File: config.mk
export PLATFORM = ihp-sg13g2
export DESIGN_NAME = seg7_scan_driver_flat
export DESIGN_NICKNAME = d
export VERILOG_FILES = /design/src/rtl/seg7_scan_driver_if.sv /design/src/rtl/seg7_scan_driver.sv /design/src/flat_wrapper.sv
export SDC_FILE = /design/constraint.sdc
export NUM_CORES = 1
export LEC_CHECK = 0
export ABC_CLOCK_PERIOD_IN_PS = 1850
export BUFFER_PORTS_ARGS = -buffer_cell sg13g2_buf_2
export CELL_PAD_IN_SITES_DETAIL_PLACEMENT = 0
export CELL_PAD_IN_SITES_GLOBAL_PLACEMENT = 1
export CORE_MARGIN = 25
export CORE_UTILIZATION = 50
export CTS_CLUSTER_DIAMETER = 60
export DETAILED_ROUTE_END_ITERATION = 10
export HOLD_SLACK_MARGIN = 0.05
export PLACE_DENSITY = 0.87
export SLEW_MARGIN = 20
export SYNTH_ARGS = -nofsm -noshare
export SYNTH_HDL_FRONTEND = slang
export SYNTH_SLANG_ARGS = --single-unit
File: constraint.sdc
create_clock -name clk -period 1.85 [get_ports clk]
set_input_delay 0.37 -clock clk [delete_from_list [all_inputs] [get_ports clk]]
set_output_delay 0.37 -clock clk [all_outputs]
set_load 0.02 [all_outputs]
File: src/rtl/seg7_scan_driver_if.sv
// Bundle between the glyph-word source and the four-digit seven-segment scan driver.
// The master supplies the glyph word and controls; the slave drives the anode/segment pins.
interface seg7_scan_driver_if;
    logic [15:0] word_in;
    logic        load;
    logic        en;
    logic [3:0]  an;
    logic [6:0]  seg;
    logic        frame_tick;

    modport master (
        output word_in, load, en,
        input  an, seg, frame_tick
    );

    modport slave (
        input  word_in, load, en,
        output an, seg, frame_tick
    );
endinterface

File: src/rtl/seg7_scan_driver.sv
// Four-digit multiplexed seven-segment driver: latches a 16-bit glyph word and scans
// digits 0..3, each slot ending in one dark guard cycle to suppress ghosting.
module seg7_scan_driver #(
    parameter int DIV_WIDTH  = 16,
    parameter bit ACTIVE_LOW = 1'b1
) (
    input  logic              clk,
    input  logic              rst,
    seg7_scan_driver_if.slave bus
);

    localparam logic [3:0] AN_OFF  = ACTIVE_LOW ? 4'hF : 4'h0;
    localparam logic [6:0] SEG_OFF = ACTIVE_LOW ? 7'h7F : 7'h00;

    logic [DIV_WIDTH-1:0] r_p;
    logic [1:0]           r_idx;
    logic [15:0]          r_disp;
    logic [3:0]           r_an;
    logic [6:0]           r_seg;
    logic                 r_frame_tick;

    logic                 w_pmax;
    logic                 w_lit;
    logic [3:0]           w_nib;
    logic [3:0]           w_an_raw;
    logic [6:0]           w_seg_raw;

    // Glyph codes map to letter shapes, bit order {g,f,e,d,c,b,a}; unused codes are blank.
    function automatic logic [6:0] glyph(input logic [3:0] code);
        case (code)
            4'd0:    glyph = 7'h77;
            4'd1:    glyph = 7'h7C;
            4'd2:    glyph = 7'h5E;
            4'd3:    glyph = 7'h79;
            4'd4:    glyph = 7'h37;
            4'd5:    glyph = 7'h07;
            4'd8:    glyph = 7'h6D;
            4'd9:    glyph = 7'h3E;
            4'd10:   glyph = 7'h1C;
            4'd12:   glyph = 7'h30;
            default: glyph = 7'h00;
        endcase
    endfunction

    assign w_pmax = &r_p;
    assign w_lit  = bus.en && !w_pmax;

    always_comb begin
        w_nib = r_disp[3:0];
        case (r_idx)
            2'd0: w_nib = r_disp[3:0];
            2'd1: w_nib = r_disp[7:4];
            2'd2: w_nib = r_disp[11:8];
            2'd3: w_nib = r_disp[15:12];
            default: w_nib = r_disp[3:0];
        endcase
    end

    // The last prescaler count of each slot is the dark guard cycle.
    assign w_an_raw  = w_lit ? (4'b0001 << r_idx) : 4'h0;
    assign w_seg_raw = w_lit ? glyph(w_nib) : 7'h00;

    always_ff @(posedge clk) begin
        if (rst) begin
            r_p          <= '0;
            r_idx        <= 2'd0;
            r_disp       <= 16'hFFFF;
            r_an         <= AN_OFF;
            r_seg        <= SEG_OFF;
            r_frame_tick <= 1'b0;
        end else begin
            r_p          <= r_p + 1'b1;
            if (w_pmax)
                r_idx    <= r_idx + 2'd1;
            if (bus.load)
                r_disp   <= bus.word_in;
            r_an         <= ACTIVE_LOW ? ~w_an_raw  : w_an_raw;
            r_seg        <= ACTIVE_LOW ? ~w_seg_raw : w_seg_raw;
            r_frame_tick <= w_pmax && (r_idx == 2'd3);
        end
    end

    assign bus.an         = r_an;
    assign bus.seg        = r_seg;
    assign bus.frame_tick = r_frame_tick;

endmodule

File: src/flat_wrapper.sv
// flat-port wrapper written by rule: the top's interface ports become plain ports
module seg7_scan_driver_flat 
#(
    parameter int DIV_WIDTH  = 16,
    parameter bit ACTIVE_LOW = 1'b1
)
  (clk, rst, bus_word_in, bus_load, bus_en, bus_an, bus_seg, bus_frame_tick);
  seg7_scan_driver_if bus_i ();
  input  logic clk;
  input  logic rst;
  input wire logic [$bits(bus_i.word_in)-1:0] bus_word_in;
  input wire logic [$bits(bus_i.load)-1:0] bus_load;
  input wire logic [$bits(bus_i.en)-1:0] bus_en;
  output wire logic [$bits(bus_i.an)-1:0] bus_an;
  output wire logic [$bits(bus_i.seg)-1:0] bus_seg;
  output wire logic [$bits(bus_i.frame_tick)-1:0] bus_frame_tick;
  assign bus_i.word_in = bus_word_in;
  assign bus_i.load = bus_load;
  assign bus_i.en = bus_en;
  assign bus_an = bus_i.an;
  assign bus_seg = bus_i.seg;
  assign bus_frame_tick = bus_i.frame_tick;
  seg7_scan_driver #(.DIV_WIDTH(DIV_WIDTH), .ACTIVE_LOW(ACTIVE_LOW)) u_core (.clk(clk), .rst(rst), .bus(bus_i));
endmodule
==> flow_summary.toml, run 1 <==
[outcome]
status = "finished, final reports clean"

[floorplan]
die_area_um2 = 19250
initial_utilization_pct = 51.30
pin_count = 32
num_rows = 23
tap-cell-count = 0
core_area_um2 = 7679
die_w_um = 138.8
die_h_um = 138.8

[pwr]
p_switching_mw = 0.2670
clkPwrFrac_pct = 21.4
seq_power_share_pct = 73.0
internal_power_mw = 1.543
peakVddDrop_mv = 2.571
p_per_area_nw_per_um2 = 385.7
power.leakage_nw = 208.8
p_sw_share_pct = 14.75
p_comb_share_pct = 5.5

[timing]
slew_viol_final = 0
relSlewSlack_pct = 89.48
post-route-min-period_ns = 1.269
hold_violations = 0
setup-violations-final = 0
timing.fmax_ghz = 0.7883
tightest_slew_ns = 0.2639
final.period_utilization_pct = 68.57
drv_fanout = 0
fin_skew_ns = 0.006887
rsz0062_at_grt = "false"
finalSetupTns_ns = 0

[route]
routed_via_density = 5.183
wl_metal2_um = 3168
wl_metal4_um = 65
drc = 0
initialDrtViolationCount = 58
dr.pass1.iters = 4
wl_per_cell_um = 20.81
ant_nets = 0
vias = 1472
routed_wirelength_um = 5910
wl_metal3_um = 2672

[cts]
cts.path.max_buffers = 2
cts_setup_buffers = 0
htreeDepth = 3
numCtsBuffers = 9
cts.sink_count = 46
clk_pin_slew_worst_paths_ns = 0.05
root_buffer = "buf_4"
cts_tree = "done"
cts_hold_buffers = 0
post_cts_resize_count = 0
clk_latency_ns = 0.23

[placement]
io_buffers = 31
gp_congestion = 0.4889
hpwl_um = 4709

[global_routing]
grt_pass1_vias = 1564
gr-total-overflow = 0
grt_pass1_wl_um = 9482
grt_antenna_before_repair = 0
track_usage_pct = 4.381
grt_max_degree = 9

[worst_setup_path]
critical_path.max_fanout = 8
crit_path_end_kind = "flop"
critPathRequiredTime_ns = 1.95
criticalPathCategory = "reg2reg"
worstPathArrival_ns = 1.37
critPathLaunchType = "flop"

[logic_synthesis]
syn_inst = 196
yosysMostFrequentCell = "dfrbpq_1"
synth_seq_area_share_pct = 57.21
synth-seq-cells = 46
synthFlopType = "dfrbpq_1"
synth.distinct_cells = 30
synth_top_area_share_pct = 57.21
ys_warn_count = 1
netlist_top_cells_count = "dfrbpq_1, mux2_1, nor2_1, or2_1"
yosys-top-cells-area = "dfrbpq_1, mux2_1, or2_1"
syn_area_um2 = 3939
syn_area_per_cell_um2 = 20.10
yosys.area.top_type = "dfrbpq_1"

[finish]
postLayoutCoreUtil_pct = 61.13
diodes = 0
syn2layout_area_growth_pct = 19.16
num-nets-final = 304
drive_above_1_share_pct = 15.14

[min_path]
hold_path.class = "reg2reg"

[run]
drv_cap = 0
==> final timing paths <==
kind,startpoint,endpoint,slack [ns],cells past startpoint
worst max-delay path,u_core.r_idx[0],u_core.bus.seg[0],0.58,4
worst min-delay path,u_core.r_p[0],u_core.r_p[0],0.33,1
worst min register to register,u_core.r_p[0],u_core.r_p[0],0.33,1
worst max register to register,u_core.r_idx[0],u_core.bus.seg[0],0.58,4
==> cells by family after synthesis <==
group / count (synthesis) / share of synthesized area (%)
AND/OR/NAND/NOR: 80 / 18.61
flip-flops: 46 / 57.21
multiplexers: 22 / 12.16
other: 1 / 0.1842
XOR/XNOR: 11 / 4.053
buffers and inverters: 15 / 2.533
AO/OA/AOI/OAI: 21 / 5.250
==> metrics by stage <==
step	hold WS [ns]	cells	instance area (um^2)	setup WS, ns	total power [mW]
detailed placement	0.3209	273	4552	0.6087	1.437
global placement	0.3033	273	4552	0.6230	1.435
CTS	0.3318	284	4694	0.5923	1.823
finish	0.3291	284	4694	0.5814	1.810
global route	0.3246	284	4694	0.4232	1.872
floorplan	0.2896	241	4266	0.6901	1.405
==> area by class of cell <==
class	instances	area [um^2]
clock buffer	9	130.6
clock inverter	2	10.89
fill	399	2985
inverter	6	32.66
multi-input combinational	134	1579
sequential	46	2253
tie	46	333.8
timing repair buffer	41	353.8
==> critical path, cell delays in order, from the launching register on <==
cell and delay, ns:
dfrbpq_1 0.35, mux4_1 0.38, or2_1 0.16, a221oi_1 0.19, o21ai_1 0.07
==> sequential cells by signal, summed over array words and instances, names as in the netlist <==
| signal | count |
|---|---|
| u_core.bus.frame_tick | 1 |
| u_core.r_disp | 16 |
| u_core.bus.seg | 7 |
| u_core.r_p | 16 |
| u_core.bus.an | 4 |
| u_core.r_idx | 2 |
==> power by group through the flow <==
stage | combinational (mW) | sequential [mW] | clock, mW
2_1_floorplan | 0.0696 | 1.34 | 0
3_3_place_gp | 0.0978 | 1.34 | 0
3_5_place_dp | 0.0994 | 1.34 | 0
4_1_cts | 0.0997 | 1.32 | 0.401
5_1_grt | 0.112 | 1.32 | 0.437
6_report | 0.100 | 1.32 | 0.388
==> placed cells by master, fill, tap and decap left out, types with 7 or more instances in the layout <==
master,instances
nand2_1,10
or2_1,18
tiehi,46
o21ai_1,11
mux2_1,18
buf_4,9
inv_1,8
buf_1,10
xnor2_1,7
buf_2,31
nor2_1,18
nand3_1,11
dfrbpq_1,46
==> layer usage <==
| layer | GRT usage, % | share of wire (%) | up-vias |
|---|---|---|---|
| Metal4 | 0 | 1.1 | 2 |
| Metal2 | 11.34 | 54 | 610 |
| Metal1 | - | - | 842 |
| Metal5 | 0 | 0.051 | - |
| Metal3 | 6.718 | 45 | 18 |
Power figures use the tool's default switching activity.
==> run 2: changes to the inputs <==
--- a/config.mk
+++ b/config.mk
@@ -5,16 +5,16 @@
 export SDC_FILE = /design/constraint.sdc
 export NUM_CORES = 1
 export LEC_CHECK = 0
-export ABC_CLOCK_PERIOD_IN_PS = 1850
+export ABC_CLOCK_PERIOD_IN_PS = 1200
 export BUFFER_PORTS_ARGS = -buffer_cell sg13g2_buf_2
 export CELL_PAD_IN_SITES_DETAIL_PLACEMENT = 0
 export CELL_PAD_IN_SITES_GLOBAL_PLACEMENT = 1
 export CORE_MARGIN = 25
-export CORE_UTILIZATION = 50
+export CORE_UTILIZATION = 47
 export CTS_CLUSTER_DIAMETER = 60
 export DETAILED_ROUTE_END_ITERATION = 10
 export HOLD_SLACK_MARGIN = 0.05
-export PLACE_DENSITY = 0.87
+export PLACE_DENSITY = 0.82
 export SLEW_MARGIN = 20
 export SYNTH_ARGS = -nofsm -noshare
 export SYNTH_HDL_FRONTEND = slang
==> constraint.sdc (replaced) <==
create_clock -name clk -period 1.2 [get_ports clk]
set_input_delay 0.24 -clock clk [delete_from_list [all_inputs] [get_ports clk]]
set_output_delay 0.24 -clock clk [all_outputs]
set_load 0.02 [all_outputs]
==> flow_summary.toml, run 2 (synthesized netlist as in run 1, its figures left out) <==
[outcome]
status = "finished, final reports clean"

[global_routing]
metal4_usage_pct = 0
grt_max_degree = 9
track_usage_pct = 4.460
grt_util_metal3_pct = 7.156
top_usage_layer = "Metal2"
grt_pass1_vias = 1609
gr-total-overflow = 0
grt_antenna_before_repair = 0
use_metal2_pct = 11.13
grt_pass1_wl_um = 9684

[min_path]
min_path_cells = 2
worstHoldStart = "rst"
hold_path.class = "in2reg"

[route]
routed_wirelength_um = 5986
vias = 1505
ant_nets = 0
wl_per_cell_um = 20.29
initialDrtViolationCount = 83
routed_via_density = 5.102
dr.pass1.iters = 4
drc = 0
wl_metal3_um = 2699
wl_metal2_um = 3259
wl_metal4_um = 27

[worst_setup_path]
r2r_slack_ns = 0.07
worstPathArrival_ns = 1.24
crit_path_end_kind = "flop"
reg2reg_from = "u_core.r_p[3]"
critPathLaunchType = "flop"
ff2ff_path_depth = 5
critical_path.max_fanout = 4
crit_start = "u_core.r_p[3]"
criticalPathCategory = "reg2reg"
critPathRequiredTime_ns = 1.31

[cts]
cts_tree = "done"
root_buffer = "buf_4"
cts_hold_buffers = 0
cts.sink_count = 46
htreeDepth = 3
cts.path.max_buffers = 2
clk_latency_ns = 0.23
numCtsBuffers = 9
clk_pin_slew_worst_paths_ns = 0.05

[timing]
setup-violations-final = 0
hold_violations = 0
final.period_utilization_pct = 94.32
timing.fmax_ghz = 0.8835
tightest_slew_ns = 0.2063
fin_skew_ns = 0.004515
relSlewSlack_pct = 91.77
fin_hold_ws_ns = 0.1577
post-route-min-period_ns = 1.132
drv_fanout = 0
slew_viol_final = 0

[finish]
postLayoutCoreUtil_pct = 60.80
num-nets-final = 315
final_common_cell = "tiehi"
mostFrequentLayoutCells = "tiehi, dfrbpq_1, buf_2"
drive_above_1_share_pct = 16.61
diodes = 0
syn2layout_area_growth_pct = 21.74

[floorplan]
num_rows = 23
die_area_um2 = 20040
die_w_um = 141.5
pin_count = 32
initial_utilization_pct = 49.94
core_area_um2 = 7887
die_h_um = 141.5
tap-cell-count = 0

[placement]
io_buffers = 31
gp_congestion = 0.4860
hpwl_um = 4564

[pwr]
p_per_area_nw_per_um2 = 584.3
power.leakage_nw = 215.2
peakVddDrop_mv = 5.400

[run]
drv_cap = 0
-- run 2: path summary, 6_finish.rpt --
check,to
max,u_core.r_p[14]
min,u_core.r_idx[0]
max reg2reg,u_core.r_p[14]
min reg2reg,u_core.r_p[15]
-- run 2: final cells by class --
| type | count | area [um^2] |
|---|---|---|
| clock buffers | 9 | 130.6 |
| clock inverters | 2 | 10.89 |
| fillers | 417 | 3092 |
| inverters | 6 | 32.66 |
| multi-input cells | 134 | 1579 |
| flip-flops and latches | 46 | 2257 |
| tie cells | 46 | 333.8 |
| repair buffers | 52 | 451.8 |
-- run 2: report_power, final --
part / switching, mW / total [mW] / internal, mW
Clock: 0.324 / 0.605 / 0.280
Combinational: 0.0786 / 0.162 / 0.0829
Sequential: 0.0154 / 2.04 / 2.02
-- run 2: metal layers --
layer / part of all wire [%] / vias to the layer above
Metal5: 0 / -
Metal4: 0.45 / 0
Metal3: 45 / 4
Metal2: 54 / 633
Metal1: - / 868
-- run 2: what timing repair did --
| item | CTS | global route |
|---|---|---|
| endpoints found under the hold margin | 0 | 0 |
| resized for setup | 0 | 3 |
| setup buffers | 0 | 3 |
| setup endpoints to repair | 0 | 8 |
-- run 2: critical path: stages, from the launching register on --
cell and delay, ns:
dfrbpq_1 0.21, nand4_1 0.19, buf_1 0.12, or4_2 0.27, or3_1 0.16, a21oi_1 0.07
-- run 2: metrics by stage --
| stage | power [mW] | cells | TNS [ns] | setup WS (ns) | instance area [um^2] |
|---|---|---|---|---|---|
| 3_5_place_dp | 2.220 | 281 | 0 | 0.04717 | 4623 |
| 4_1_cts | 2.822 | 292 | 0 | 0.03678 | 4765 |
| 6_report | 2.802 | 295 | 0 | 0.06814 | 4795 |
| 3_3_place_gp | 2.217 | 281 | 0 | 0.04089 | 4623 |
| 2_1_floorplan | 2.166 | 241 | 0 | 0.07785 | 4266 |
| 5_1_grt | 2.901 | 295 | -0.004470 | -0.004470 | 4795 |
